`src/rtl/weight_row_mac.sv`:
```
// weight_row_mac: one row of a Q8.8 dot product. The block takes N_TAPS pixels
// over a valid/ready stream and multiplies each by a weight read from an
// external BRAM. It adds the bias and presents a saturated Q8.8 result together
// with the raw accumulator.
// Latency: the result registers one edge after the last pixel accept.
// Backpressure: X_READY drops once all taps are accepted. In DONE the result
// holds until Y_READY is seen.
//
// Ports:
//   CLK, RST_N          clock, async active-low reset
//   START, BIAS         begin a row; BIAS (Q8.8) is sampled with START in IDLE
//   X_DATA/VALID/READY  pixel stream (Q8.8)
//   BRAM_*              weight memory port (read-only use); BRAM_DO is updated
//                       by the memory on the falling edge of CLK
//   Y_DATA/ACC          saturated Q8.8 result / full-precision accumulator
//   Y_VALID/READY       result handshake
//   BUSY                high whenever not IDLE
// N_TAPS must not exceed 32 so that the tap index fits BRAM_ADDR.

module weight_row_mac #(
  parameter int N_TAPS = 28,
  parameter int FRAC   = 8,
  parameter int ACC_W  = 40
) (
  input  logic             CLK,
  input  logic             RST_N,
  input  logic             START,
  input  logic [15:0]      BIAS,
  input  logic [15:0]      X_DATA,
  input  logic             X_VALID,
  output logic             X_READY,
  output logic [4:0]       BRAM_ADDR,
  output logic             BRAM_EN,
  output logic             BRAM_WE,
  output logic [15:0]      BRAM_DI,
  input  logic [15:0]      BRAM_DO,
  output logic [15:0]      Y_DATA,
  output logic [ACC_W-1:0] Y_ACC,
  output logic             Y_VALID,
  input  logic             Y_READY,
  output logic             BUSY
);

  typedef enum logic [1:0] {
    S_IDLE = 2'd0,
    S_RUN  = 2'd1,
    S_DONE = 2'd2
  } state_t;

  localparam logic [5:0]             C_NTAPS = 6'(N_TAPS);
  localparam logic signed [ACC_W-1:0] C_YMAX = ACC_W'(32'sd32767);
  localparam logic signed [ACC_W-1:0] C_YMIN = ACC_W'(-32'sd32768);

  state_t                  r_state;
  state_t                  w_state_nxt;
  logic [5:0]              r_cnt;
  logic                    r_mac_v;
  logic signed [15:0]      r_x;
  logic signed [15:0]      r_w;
  logic signed [ACC_W-1:0] r_acc;
  logic [15:0]             r_y_dat;
  logic [ACC_W-1:0]        r_y_acc;
  logic                    r_y_vld;

  logic                    w_accept;
  logic                    w_last;
  logic signed [31:0]      w_prod;
  logic signed [ACC_W-1:0] w_bias_ext;
  logic signed [ACC_W-1:0] w_sum;
  logic signed [ACC_W-1:0] w_shift;
  logic [15:0]             w_sat;

  assign X_READY   = (r_state == S_RUN) && (r_cnt < C_NTAPS);
  assign w_accept  = X_VALID && X_READY;
  assign BRAM_ADDR = r_cnt[4:0];
  assign BRAM_EN   = w_accept;
  assign BRAM_WE   = 1'b0;
  assign BRAM_DI   = 16'h0000;
  assign BUSY      = (r_state != S_IDLE);
  assign Y_DATA    = r_y_dat;
  assign Y_ACC     = r_y_acc;
  assign Y_VALID   = r_y_vld;

  // The MAC pending now is the final tap once every tap has been accepted.
  assign w_last     = r_mac_v && (r_cnt == C_NTAPS);
  assign w_prod     = r_x * r_w;
  assign w_bias_ext = ACC_W'($signed(BIAS)) <<< FRAC;
  assign w_sum      = r_acc + ACC_W'(w_prod);
  assign w_shift    = w_sum >>> FRAC;

  always_comb begin
    w_sat = w_shift[15:0];
    if (w_shift > C_YMAX) begin
      w_sat = 16'h7FFF;
    end else if (w_shift < C_YMIN) begin
      w_sat = 16'h8000;
    end
  end

  always_ff @(posedge CLK or negedge RST_N) begin
    if (!RST_N) begin
      r_state <= S_IDLE;
    end else begin
      r_state <= w_state_nxt;
    end
  end

  always_comb begin
    w_state_nxt = r_state;
    case (r_state)
      S_IDLE:  if (START)   w_state_nxt = S_RUN;
      S_RUN:   if (w_last)  w_state_nxt = S_DONE;
      S_DONE:  if (Y_READY) w_state_nxt = S_IDLE;
      default: w_state_nxt = S_IDLE;
    endcase
  end

  always_ff @(posedge CLK or negedge RST_N) begin
    if (!RST_N) begin
      r_cnt   <= '0;
      r_mac_v <= 1'b0;
      r_x     <= '0;
      r_w     <= '0;
      r_acc   <= '0;
      r_y_dat <= '0;
      r_y_acc <= '0;
      r_y_vld <= 1'b0;
    end else begin
      // No accept is possible outside RUN, so this also clears mac_v on START.
      r_mac_v <= w_accept;

      if (r_state == S_IDLE && START) begin
        r_acc <= w_bias_ext;
        r_cnt <= '0;
      end

      // The memory already presents the weight for this address on the falling
      // edge before the accept. It is captured here with the pixel, because a
      // back-to-back accept would overwrite BRAM_DO before the MAC edge.
      if (w_accept) begin
        r_x   <= $signed(X_DATA);
        r_w   <= $signed(BRAM_DO);
        r_cnt <= r_cnt + 6'd1;
      end

      if (r_state == S_RUN && r_mac_v) begin
        r_acc <= w_sum;
      end

      if (r_state == S_RUN && w_last) begin
        r_y_acc <= w_sum;
        r_y_dat <= w_sat;
        r_y_vld <= 1'b1;
      end else if (r_state == S_DONE && Y_READY) begin
        r_y_vld <= 1'b0;
      end
    end
  end

endmodule

```
`config.mk`:
```
export PLATFORM = ihp-sg13g2
export DESIGN_NAME = weight_row_mac
export DESIGN_NICKNAME = d
export VERILOG_FILES = /design/src/rtl/weight_row_mac.sv
export SDC_FILE = /design/constraint.sdc
export NUM_CORES = 1
export LEC_CHECK = 0
export ABC_CLOCK_PERIOD_IN_PS = 4600
export BUFFER_PORTS_ARGS = -buffer_cell sg13g2_buf_2
export CAP_MARGIN = 20
export CORE_ASPECT_RATIO = 1.2
export CORE_MARGIN = 20
export CORE_UTILIZATION = 59
export DETAILED_ROUTE_END_ITERATION = 16
export GPL_TIMING_DRIVEN = 0
export PLACE_DENSITY = 0.8
export SYNTH_ARGS = -nofsm -noshare
export SYNTH_HDL_FRONTEND = slang
export SYNTH_SLANG_ARGS = --single-unit
```
`constraint.sdc`:
```
create_clock -name CLK -period 4.6 [get_ports CLK]
set_input_delay 0.23 -clock CLK [delete_from_list [all_inputs] [get_ports CLK]]
set_output_delay 0.23 -clock CLK [all_outputs]
set_load 0.01 [all_outputs]
```
Word level (Yosys, flattened, before mapping)
Index checks and enable logic that the tools add are counted.
- register bits: 138
- input bits: 53
- output and inout bits: 82
- logic and storage cells: 46
- add/subtract/negate cells: 2
- multipliers: 1
- magnitude comparators: 3
- equality and inequality tests: 6
- mux-type cells: 12
- reductions and logical operators: 13
- operator list (operator ; count):
    $mux W40 ; 2
    $add A40 B32 Y40 ; 1
    $gt A32 B16 Y1 const B ; 1
    $lt A32 B16 Y1 const B ; 1
    $mul A16 B16 Y32 ; 1
    $mux W16 ; 2
    $mux W6 ; 2
    $reduce_bool A2 Y1 ; 4
    $logic_and A1 B1 Y1 ; 7
    $add A6 B1 Y6 const B ; 1
    $eq A6 B5 Y1 const B ; 1
    $lt A6 B5 Y1 const B ; 1
    $mux W2 ; 3
    $ne A2 B2 Y1 const B ; 3
    $pmux W2 S3 ; 1
    $reduce_and A3 Y1 ; 1
    $eq A2 B1 Y1 const B ; 1
    $eq A2 B2 Y1 const B ; 1
    $logic_not A2 Y1 ; 1
    $mux W1 ; 2

Logic depth before layout (Yosys ltp)
Gate-level depths: netlist of the first run.
- depth after elaboration: 5
- gate-level depth with buffers: 45
- gate-level depth less buffers: 33

Worst setup path before layout of the first run
OpenSTA, ideal clock, no wires.
- kind: register to register
- from: register r_w[6]
- to: register r_y_dat[5], in the netlist Y_DATA[5]
- setup time: 0.127 ns
- data arrival time: 4.803 ns
- required time: 4.473 ns
- slack: -0.330 ns
- stages on the path, launching flop included: 43
- path through: dfrbpq_1 buf_4 buf_16 nand2_1 xor2_1 xor2_1 nand2_1 a221oi_1 buf_2 or3_1 buf_4 nand2_1 a21o_1 a22oi_1 xor2_1 xnor2_1 xnor2_1 xor2_1 (+7 left out) nor3_2 o21ai_1 buf_4 o21ai_1 nand4_1 a221oi_1 buf_2 a221oi_1 or4_1 a22oi_1 nor4_1 a21o_1 or3_1 a22oi_1 buf_8 buf_16 nor2_2 o21ai_1
- longest elaborated chain between the ends: 5
- elaborated cells between the ends (all ways): 6
- RTL lines (item ; RTL line ; source):
    from (decl) ; 59 ; logic signed [15:0] r_w;
    from (signal assigned) ; 142 ; r_w <= $signed(BRAM_DO);
    $mul A16 B16 Y32 * ; 86 ; assign w_prod = r_x * r_w;
    $add A40 B32 Y40 * ; 88 ; assign w_sum = r_acc + ACC_W'(w_prod);
    $lt A32 B16 Y1 ; 95 ; end else if (w_shift < C_YMIN) begin
    $mux W16 ; 95 ;
    $mux W16 * ; 93 ; if (w_shift > C_YMAX) begin
    to (signal assigned) ; 152 ; r_y_dat <= w_sat;
    to (decl) ; 61 ; logic [15:0] r_y_dat;
Every way passes the cells marked *; elsewhere a longest branch is shown, timed or not.
A chain may end at the register's enable or synchronous reset.

Worst setup path after layout of the first run
- from: register r_w[6]
- to: register r_y_dat[11], in the netlist Y_DATA[11]
The elaborated chain is that of the path after synthesis.

==> run metrics, run 1 <==
status=finished with violations; failing checks=fanout limit, setup timing; Crit. Startpoint=r_w[6]$_DFFE_PN0P_; number of port buffers=around 120; post-synthesis compound-gate area fraction=a little over a fifth; fraction of layout cells with a size suffix above 1=between 15 and 20%; site row count=78; Synth Register Bits=roughly 140; Buf/Inv on CP=17; initial drt markers=around 3800; reg2reg start=r_w[6]$_DFFE_PN0P_; slowest stage delay, CP=roughly 0.24 ns; commonest non-fill, non-tap cell in the layout=buf_1; post-synthesis mux area share=approximately 2.4%; Slowest cell on crit path=a221oi_1; Area Growth Syn to Fin=26.7%; setup TNS=-35.20 ns; H-tree Lvls=5; RSZ-0062 raised after global routing=yes; pre-CTS setup slack=-2.61 ns; first-pass iteration count of the detailed router=5; hold_sp=X_DATA[14]; final worst path period share=136%; GR Overflow Total=0; max-cap violations=0; Slew Limit Fails=0; vias per cell=between 6 and 7; number of remaining DRC errors=0; CTS Buffer Depth=3; Seq/Total Area, Yosys=~15%; Final setup viols=36; Yosys cell types=38; hold violation count in the final report=0; final wirelength=between 100000 and 150000 um; post-synthesis xor/xnor area fraction=a little over a fifth; worst-path fanout max=6; initial antenna violation count=0; Placeable Area=approximately 74000 um^2; CP Data Arrival Time=roughly 6.4 ns; tap cells=0; total vias in the final route=about 32000; Hold Crit Class=primary input to flop; critical path data required time=~4.8 ns; Startpoint Class=flop; Post-Synthesis Cells=~3800; vias in the first global route=between 20000 and 30000; CP most frequent cell=o21ai_1; kind of critical path=flop to flop; clock skew=~0.016 ns; Antenna Cells=0; nets=roughly 4700; TritonCTS Sinks=about 140; clock latency on the worst-skew pair=approximately 0.30 ns; clock buffer count from CTS=49; die area=just under 100000 um^2; CP Capture Type=flop; slew margin rel.=roughly 83%; fin worst setup slack=-1.64 ns; largest family of logic cells by synthesized area=simple AND/OR/NAND/NOR gates; pins over their fanout limit=1; post-layout util=between 70 and 80%; final cell count without fillers=~4600; Top Family by Delay on Critical Path=compound AO/OA/AOI/OAI gates; DR WL/cell=between 30 and 40 um; Post-Place Cells=4169; most frequent cells in the layout=696 x buf_1, 544 x nand2_1, 498 x xnor2_1; maximum clock frequency=0.160 GHz; Synth Warn #=1; die width=~290 um; DIE HEIGHT=roughly 340 um; wire length of the first global-routing pass=about 200000 um; total track usage=approximately 17%; post-layout min period=6.24 ns; Routed Antenna Nets=0; simple-gate share of the synthesized area=between 20% and 30%; clock tree root buffer cell=buf_16; initial core utilization=between 60% and 70%; CTS tree=done; Avg Cell Area, Syn=roughly 12 um^2; clk slew on worst S/H paths=around 0.030 ns; Least-Margin Pin Slew=~0.42 ns; IO Pins=about 140; pin count of the biggest net entering global routing=17; DP Wirelength=between 100000 and 150000 um; predominant post-synthesis flop cell=dfrbpq_1; mapped cell area=about 45000 um^2; GPL Wtd Cong=around 0.5
[cell usage after synthesis (all sizes together), types with 16 or more instances]
master | count | area share (%)
nand3 | 84 | 1.7
or2 | 63 | 1.3
dfrbpq | 136 | 15
a22oi | 103 | 2.5
and2 | 98 | 2.0
nand4 | 71 | 1.7
or3 | 16 | 0.46
o21ai | 441 | 9.0
a21o | 96 | 2.7
and4 | 18 | 0.59
buf | 454 | 11
inv | 102 | 1.2
nand2 | 593 | 9.7
and3 | 17 | 0.48
xnor2 | 498 | 16
xor2 | 153 | 5.0
mux2 | 59 | 2.4
nor2b | 48 | 0.98
nand2b | 79 | 1.6
nor3 | 60 | 1.3
a21oi | 251 | 5.1
a221oi | 50 | 1.6
nor2 | 293 | 4.9
[worst register-to-register path: cells and delay by family (launching register included)]
family | cells | stage delay (ns)
AND/OR/NAND/NOR | 8 | 0.94
flip-flops | 1 | 0.19
buffers and inverters | 17 | 1.67
AO/OA/AOI/OAI | 20 | 2.54
XOR/XNOR | 5 | 0.75
[per-stage QoR]
step / cell area (um^2) / hold WS, ns
5_1_grt: 56500 / 0.100
6_report: 56500 / 0.105
3_3_place_gp: 45900 / 0.271
4_1_cts: 52700 / 0.0567
3_5_place_dp: 47500 / 0.277
2_1_floorplan: 44800 / 0.281
[cell families after synthesis]
logic type      count (synthesis)
xor+xnor                      651
other cells                     1
simple gates                 1474
compound gates                941
buf+inv                       556
mux                            59
flops                         136
[state kept, by name, indices dropped and copies added, names as in the netlist]
name and count:
r_acc 40, r_state 2, Y_VALID 1, r_x 16
r_w 16, Y_DATA 16, r_cnt 5, r_mac_v 1
Y_ACC 39
[final timing paths]
check / to / slack [ns] / cells past startpoint
setup / recovery: Y_DATA[11]$_DFFE_PN0P_ / -1.64 / 50
hold / removal: r_x[14]$_DFFE_PN0P_ / 0.11 / 3
setup reg to reg: Y_DATA[11]$_DFFE_PN0P_ / -1.64 / 50
hold reg to reg: Y_ACC[5]$_DFFE_PN0P_ / 0.28 / 2
max in group asynchronous: Y_ACC[16]$_DFFE_PN0P_ / 3.40 / 5
min in group asynchronous: r_x[8]$_DFFE_PN0P_ / 0.41 / 2
[per-layer routing]
metal	routed length, um	part of all wire (%)	track usage, %
Metal4	32000	21	5.38
Metal5	1270	0.85	0.0553
Metal3	51900	35	22.6
Metal2	63900	43	44.0
[final cells by class]
type                    instances  area (um^2)
multi-input cells            3125        32800
fillers                      3185        17400
repair buffers                745         8190
flip-flops and latches        136         6680
plain buffers                 438         5820
clock buffers                  49         2220
inverters                     102          572
tie cells                      17          123
clock inverters                 8         43.5
[repair_timing]
action	in CTS	in global routing
endpoints found under the hold margin	0	0
setup buffers	236	268
resized for setup	298	285
hold buffers	0	0
endpoints found under the setup margin	60	47
pin swaps	130	256
Power of run 1 is left out: the tool's default activity adds up to more than one toggle a clock period on the data nets, which glitch-free logic cannot reach.
==> run 2, diff against run 1 <==
--- a/config.mk
+++ b/config.mk
@@ -5,15 +5,16 @@
 export SDC_FILE = /design/constraint.sdc
 export NUM_CORES = 1
 export LEC_CHECK = 0
+export ABC_AREA = 1
 export ABC_CLOCK_PERIOD_IN_PS = 4600
 export BUFFER_PORTS_ARGS = -buffer_cell sg13g2_buf_2
 export CAP_MARGIN = 20
 export CORE_ASPECT_RATIO = 1.2
 export CORE_MARGIN = 20
-export CORE_UTILIZATION = 59
+export CORE_UTILIZATION = 58
 export DETAILED_ROUTE_END_ITERATION = 16
 export GPL_TIMING_DRIVEN = 0
-export PLACE_DENSITY = 0.8
+export PLACE_DENSITY = 0.79
 export SYNTH_ARGS = -nofsm -noshare
 export SYNTH_HDL_FRONTEND = slang
 export SYNTH_SLANG_ARGS = --single-unit
==> run 2 against run 1 <==
  * The run still ends with fanout limit, setup timing unresolved
  * Synthesized area is 19% lower
  * Worst setup slack gained 1.1 ns
  * Worst hold slack lost 0.073 ns
  * Die area is 15% lower
  * Clock skew shrank 0.0046 ns
  * Utilization decreased by 5.2 points
  * Count of clock-buffer cells in the layout unchanged
  * Global-route usage shrank 3.8 points
  * Critical path depth decreased by 4
  * Critical path type unchanged
  * Routed wire length is 38% lower
  * Via count fell by 30%
  * Largest cell class unchanged
==> run metrics, run 2 <==
GPL Wtd Cong=0.506 (was 0.505); kind of critical path=flop to flop (unchanged); CP Data Arrival Time=5.35 ns (was 6.39 ns); commonest non-fill, non-tap cell in the layout=nand2_1 (was buf_1); RSZ-0062 raised after global routing=yes (unchanged); number of port buffers=117 (unchanged); total track usage=13.5% (was 17.3%); post-layout min period=5.10 ns (was 6.24 ns); Reg2Reg Depth=46 (was 50); Avg Cell Area, Syn=11.8 um^2 (was 11.7 um^2); Post-Place Cells=3332 (was 4169); Slew Limit Fails=0 (unchanged); clock buffer count from CTS=49 (unchanged); final wirelength=93000 um (was 149000 um); worst-path fanout max=8 (was 6); Startpoint Class=flop (unchanged); DR WL/cell=25.0 um (was 32.3 um); predominant post-synthesis flop cell=dfrbpq_1 (unchanged); Seq/Total Area, Yosys=18.4% (was 15.0%); CTS Buffer Depth=3 (unchanged); H-tree Lvls=5 (unchanged); max-cap violations=0 (unchanged); failing checks=fanout limit, setup timing (unchanged); clock tree root buffer cell=buf_8 (was buf_16); site row count=71 (was 78); slew margin rel.=84.7% (was 83.1%); Least-Margin Pin Slew=0.385 ns (was 0.424 ns); most frequent cells in the layout=516 x nand2_1, 416 x buf_1, 396 x xnor2_1 (was 696 x buf_1, 544 x nand2_1, 498 x xnor2_1); top-count cell post-synth=nand2_1 (unchanged); Synth Register Bits=136 (unchanged); Final setup viols=19 (was 36); total vias in the final route=22400 (was 32200); number of remaining DRC errors=0 (unchanged); DIE HEIGHT=314 um (was 341 um); critical path depth=46 (was 50); die width=268 um (was 291 um); vias per cell=6.01 (was 6.96); Post-Synthesis Cells=3085 (was 3818); fraction of layout cells with a size suffix above 1=16.4% (was 15.4%); critical path data required time=4.85 ns (was 4.75 ns); Antenna Cells=0 (unchanged); nets=3773 (was 4667); final cell count without fillers=3726 (was 4620); pin count of the biggest net entering global routing=17 (unchanged); hold violation count in the final report=0 (unchanged); slowest stage delay, CP=0.20 ns (was 0.24 ns); status=finished with violations (unchanged); synth cell count leaders=563 x nand2_1, 396 x xnor2_1, 270 x xor2_1 (was 584 x nand2_1, 498 x xnor2_1, 441 x o21ai_1); mapped cell area=36300 um^2 (was 44600 um^2); Hold Path Stages=3 (unchanged); IO Pins=135 (unchanged); max reg flops=40 (unchanged); CP Capture Type=flop (unchanged); initial drt markers=1749 (was 3831); fin worst setup slack=-0.504 ns (was -1.64 ns); Top Family by Delay on Critical Path=simple AND/OR/NAND/NOR gates (was compound AO/OA/AOI/OAI gates); Area Growth Syn to Fin=20.1% (was 26.7%); Yosys cell types=31 (was 38); ranking of synthesized cells by area=dfrbpq_1 18%, xnor2_1 16%, nand2_1 11%, xor2_1 11%, a21oi_1 5.1% (was xnor2_1 16%, dfrbpq_1 15%, nand2_1 9.5%, o21ai_1 9.0%, a21oi_1 5.1%); Hold Crit Class=primary input to flop (unchanged); Synth area leader=dfrbpq_1 (was xnor2_1); Slowest cell on crit path=dfrbpq_2 (was a221oi_1); GR Overflow Total=0 (unchanged); Largest Register=r_acc (unchanged); Synth Warn #=1 (unchanged); maximum clock frequency=0.196 GHz (was 0.160 GHz); area share of the largest cell type after synthesis=18.4% (was 16.2%); pins over their fanout limit=1 (unchanged); die area=84300 um^2 (was 99200 um^2); Placeable Area=61200 um^2 (was 73900 um^2); tap cells=0 (unchanged); initial core utilization=59.3% (was 60.3%); vias in the first global route=19900 (was 26800); clk slew on worst S/H paths=0.04 ns (was 0.03 ns); final worst path period share=111% (was 136%); number of fill cells=2886 (was 3185); first-pass iteration count of the detailed router=5 (unchanged); TritonCTS Sinks=136 (unchanged); setup TNS=-7.84 ns (was -35.20 ns); CTS tree=done (unchanged); Routed Antenna Nets=0 (unchanged); CP most frequent cell=nand2_2 (was o21ai_1); clock skew=0.0116 ns (was 0.0161 ns); wire length of the first global-routing pass=135000 um (was 197000 um); Buf/Inv on CP=6 (was 17); DP Wirelength=68000 um (was 104000 um); initial antenna violation count=0 (unchanged); clock latency on the worst-skew pair=0.38 ns (was 0.30 ns)
[run 2: timing repair]
action	4_1_cts	5_1_grt
endpoints found under the hold margin	2	3
hold buffers	2	3
pin swaps	155	164
setup buffers	246	113
setup endpoints to repair	27	34
resized for setup	173	86
[run 2: cell families after synthesis]
| family | synth area share [%] |
|---|---|
| compound gates | 11.9 |
| xor+xnor | 26.6 |
| buf+inv | 9.76 |
| flops | 18.4 |
| mux | 1.70 |
| other cells | 0.0200 |
| simple gates | 31.6 |
[run 2: layout make-up]
| type | instances | area (um^2) | area share [%] |
|---|---|---|---|
| tie | 17 | 123 | 0.283 |
| inverter | 274 | 1520 | 3.49 |
| clock inverter | 8 | 43.5 | 0.0999 |
| buffer | 146 | 2030 | 4.66 |
| clock buffer | 49 | 1500 | 3.45 |
| sequential | 136 | 6680 | 15.3 |
| timing repair buffer | 573 | 5210 | 12.0 |
| multi-input combinational | 2523 | 26500 | 60.7 |
[run 2: worst register-to-register path: cells and delay by family, from the launching register on]
family / cells / stage delay, ns
AO/OA/AOI/OAI: 1 / 0.09
XOR/XNOR: 11 / 1.75
buffers and inverters: 6 / 0.58
flip-flops: 1 / 0.20
AND/OR/NAND/NOR: 28 / 2.37
[run 2: path summary, 6_finish.rpt]
check | to | startpoint | slack [ns]
setup / recovery | Y_DATA[4]$_DFFE_PN0P_ | r_w[5]$_DFFE_PN0P_ | -0.50
hold / removal | r_w[9]$_DFFE_PN0P_ | BRAM_DO[9] | 0.03
setup reg to reg | Y_DATA[4]$_DFFE_PN0P_ | r_w[5]$_DFFE_PN0P_ | -0.50
hold reg to reg | Y_ACC[35]$_DFFE_PN0P_ | Y_ACC[35]$_DFFE_PN0P_ | 0.30
max in group asynchronous | Y_DATA[4]$_DFFE_PN0P_ | RST_N | 3.30
min in group asynchronous | r_x[14]$_DFFE_PN0P_ | RST_N | 0.22
[run 2: layer usage]
layer / global-route usage (%) / wire [um] / vias to the layer above / part of all wire [%]
Metal1: - / - / 10900 / -
Metal2: 38.4 / 48800 / 9926 / 52
Metal3: 15.9 / 30500 / 1525 / 33
Metal4: 2.33 / 13700 / 10 / 15
Metal5: 0 / 42 / - / 0.045
[run 2: through the flow]
step	utilization, %	setup WS, ns	hold slack [ns]	cell area, um^2
2_1_floorplan	-	0.655	0.290	36400
3_5_place_dp	62.6	-1.04	0.292	38300
5_1_grt	71.2	-0.849	-0.000251	43600
3_3_place_gp	61.2	0.000983	0.288	37500
6_report	71.2	-0.504	0.0325	43600
4_1_cts	69.3	-0.0371	0.000829	42400
Power of run 2 is left out for the same reason.
==> run 3, diff against run 2 <==
--- a/config.mk
+++ b/config.mk
@@ -15,6 +15,7 @@
 export DETAILED_ROUTE_END_ITERATION = 16
 export GPL_TIMING_DRIVEN = 0
 export PLACE_DENSITY = 0.79
+export SETUP_SLACK_MARGIN = 0.02
 export SYNTH_ARGS = -nofsm -noshare
 export SYNTH_HDL_FRONTEND = slang
 export SYNTH_SLANG_ARGS = --single-unit
==> run 3 against run 2 <==
  * The run still ends with fanout limit, setup timing unresolved
  * Die area unchanged
  * Final area is 0.27% higher
  * Global-route usage rose by 0.11 points
  * Count of clock-buffer cells in the layout unchanged
  * Utilization grew 0.19 points
  * Worst hold slack gained 0.0019 ns
  * First-iteration DRC count is 4.6% lower
  * Largest cell class unchanged
  * Highest routed layer unchanged
==> run metrics, run 3 (synthesis gave the netlist of run 2 again) <==
vias per cell=6.01 (about the same); site row count=71 (unchanged); initial core utilization=59.3% (unchanged); number of port buffers=117 (unchanged); wire length of the first global-routing pass=136000 um (was 135000 um); CP most frequent cell=nand2_2 (unchanged); Least-Margin Pin Slew=0.411 ns (was 0.385 ns); IO Pins=135 (unchanged); total track usage=13.6% (was 13.5%); max reg flops=40 (unchanged); Largest Register=r_acc (unchanged); status=finished with violations (unchanged); number of remaining DRC errors=0 (unchanged); DP Wirelength=68000 um (unchanged); H-tree Lvls=5 (unchanged); most frequent cells in the layout=503 x nand2_1, 416 x buf_1, 396 x xnor2_1 (was 516 x nand2_1, 416 x buf_1, 396 x xnor2_1); slowest stage delay, CP=0.20 ns (about the same); Reg2Reg Depth=48 (was 46); hold violation count in the final report=0 (unchanged); Crit Reg-Reg Endpoint=Y_DATA[6]$_DFFE_PN0P_ (was Y_DATA[4]$_DFFE_PN0P_); failing checks=fanout limit, setup timing (unchanged); RSZ-0062 raised after global routing=yes (unchanged); reg2reg start=r_x[3]$_DFFE_PN0P_ (was r_w[5]$_DFFE_PN0P_); worst-path fanout max=8 (unchanged); Hold Path Stages=2 (was 3); CTS tree=done (unchanged); Area Growth Syn to Fin=20.4% (was 20.1%); Startpoint Class=flop (unchanged); GR Overflow Total=0 (unchanged); WL Metal4=13800 um (was 13700 um); vias in the first global route=19900 (about the same); clock buffer count from CTS=49 (unchanged); clock tree root buffer cell=buf_8 (unchanged); final worst path period share=110% (was 111%); nets=3776 (was 3773); total vias in the final route=22400 (about the same); TritonCTS Sinks=136 (unchanged); Metal3 WL=30400 um (was 30500 um); clk slew on worst S/H paths=0.03 ns (was 0.04 ns); slew margin rel.=83.6% (was 84.7%); first-pass iteration count of the detailed router=6 (was 5); die area=84300 um^2 (unchanged); R2R setup slack=-0.47 ns (was -0.50 ns); Slew Limit Fails=0 (unchanged); pins over their fanout limit=1 (unchanged); Placeable Area=61200 um^2 (unchanged); commonest non-fill, non-tap cell in the layout=nand2_1 (unchanged); worst hold slack=0.0344 ns (was 0.0325 ns); post-layout util=71.4% (was 71.2%); clock latency on the worst-skew pair=0.39 ns (was 0.38 ns); initial drt markers=1669 (was 1749); Slowest cell on crit path=dfrbpq_2 (unchanged); DR WL/cell=24.8 um (was 25.0 um); pre-CTS setup slack=-1.04 ns (unchanged); CTS Buffer Depth=3 (unchanged); initial antenna violation count=0 (unchanged); fraction of layout cells with a size suffix above 1=17.1% (was 16.4%); max-cap violations=0 (unchanged); kind of critical path=flop to flop (unchanged); die width=268 um (unchanged); final wirelength=92300 um (was 93000 um); CP Capture Type=flop (unchanged); tap cells=0 (unchanged); setup TNS=-6.73 ns (was -7.84 ns); post-layout min period=5.07 ns (was 5.10 ns); hold_sp=Y_READY (was BRAM_DO[9]); fin worst setup slack=-0.471 ns (was -0.504 ns); Final setup viols=17 (was 19); DIE HEIGHT=314 um (unchanged); Antenna Cells=0 (unchanged); Routed Antenna Nets=0 (unchanged); WHS Endpoint=r_state[1]$_DFFE_PN0P_ (was r_w[9]$_DFFE_PN0P_); pin count of the biggest net entering global routing=17 (unchanged); Hold Crit Class=primary input to flop (unchanged); CP Data Arrival Time=5.33 ns (was 5.35 ns); GPL Wtd Cong=0.506 (unchanged); clock skew=0.0185 ns (was 0.0116 ns); maximum clock frequency=0.197 GHz (was 0.196 GHz); critical path data required time=4.86 ns (was 4.85 ns); WL Metal2=48000 um (was 48800 um)
-- run 3: area by class of cell --
cell class / instances / area (um^2)
multi-input combinational: 2523 / 26500
fill: 2840 / 17500
sequential: 136 / 6680
timing repair buffer: 574 / 5240
buffer: 148 / 2040
inverter: 274 / 1520
clock buffer: 49 / 1500
tie: 17 / 123
clock inverter: 8 / 43.5
-- run 3: worst max path at each step --
| stage | startpoint | end | slack, ns | cells after the start |
|---|---|---|---|---|
| global route | r_w[6]$_DFFE_PN0P_ | Y_DATA[12]$_DFFE_PN0P_ | -0.76 | 56 |
| global placement | r_w[15]$_DFFE_PN0P_ | Y_DATA[7]$_DFFE_PN0P_ | 0.001 | 40 |
| CTS | r_x[2]$_DFFE_PN0P_ | Y_DATA[12]$_DFFE_PN0P_ | -0.05 | 48 |
| detailed placement | r_w[5]$_DFFE_PN0P_ | Y_DATA[12]$_DFFE_PN0P_ | -1.04 | 43 |
| finish | r_x[3]$_DFFE_PN0P_ | Y_DATA[6]$_DFFE_PN0P_ | -0.47 | 48 |
| floorplan | r_x[4]$_DFFE_PN0P_ | Y_DATA[10]$_DFFE_PN0P_ | 0.66 | 45 |
-- run 3: layer usage --
metal	track usage [%]	vias up	share of wire [%]
Metal1	-	10900	-
Metal2	38.5	9917	52
Metal3	16.0	1526	33
Metal4	2.67	17	15
Metal5	0	-	0.10
-- run 3: per-stage QoR --
| stage | cells | instance area [um^2] |
|---|---|---|
| global placement | 3218 | 37500 |
| detailed placement | 3332 | 38300 |
| floorplan | 3101 | 36400 |
| CTS | 3633 | 42400 |
| finish | 3729 | 43700 |
| global route | 3729 | 43700 |
-- run 3: critical path: cells and delay by family (launching register included) --
family / cells / cell delay (ns)
compound gates: 1 / 0.09
buf+inv: 9 / 0.70
flops: 1 / 0.20
simple gates: 27 / 2.12
xor+xnor: 11 / 1.81
-- run 3: timing repair --
action,in CTS,in global routing
gates cloned,0,0
endpoints found under the hold margin,2,2
setup buffers,244,124
pin swaps,153,173
hold buffers,2,2
endpoints found under the setup margin,27,32
gates resized for setup,171,110
Power of run 3 is left out for the same reason.
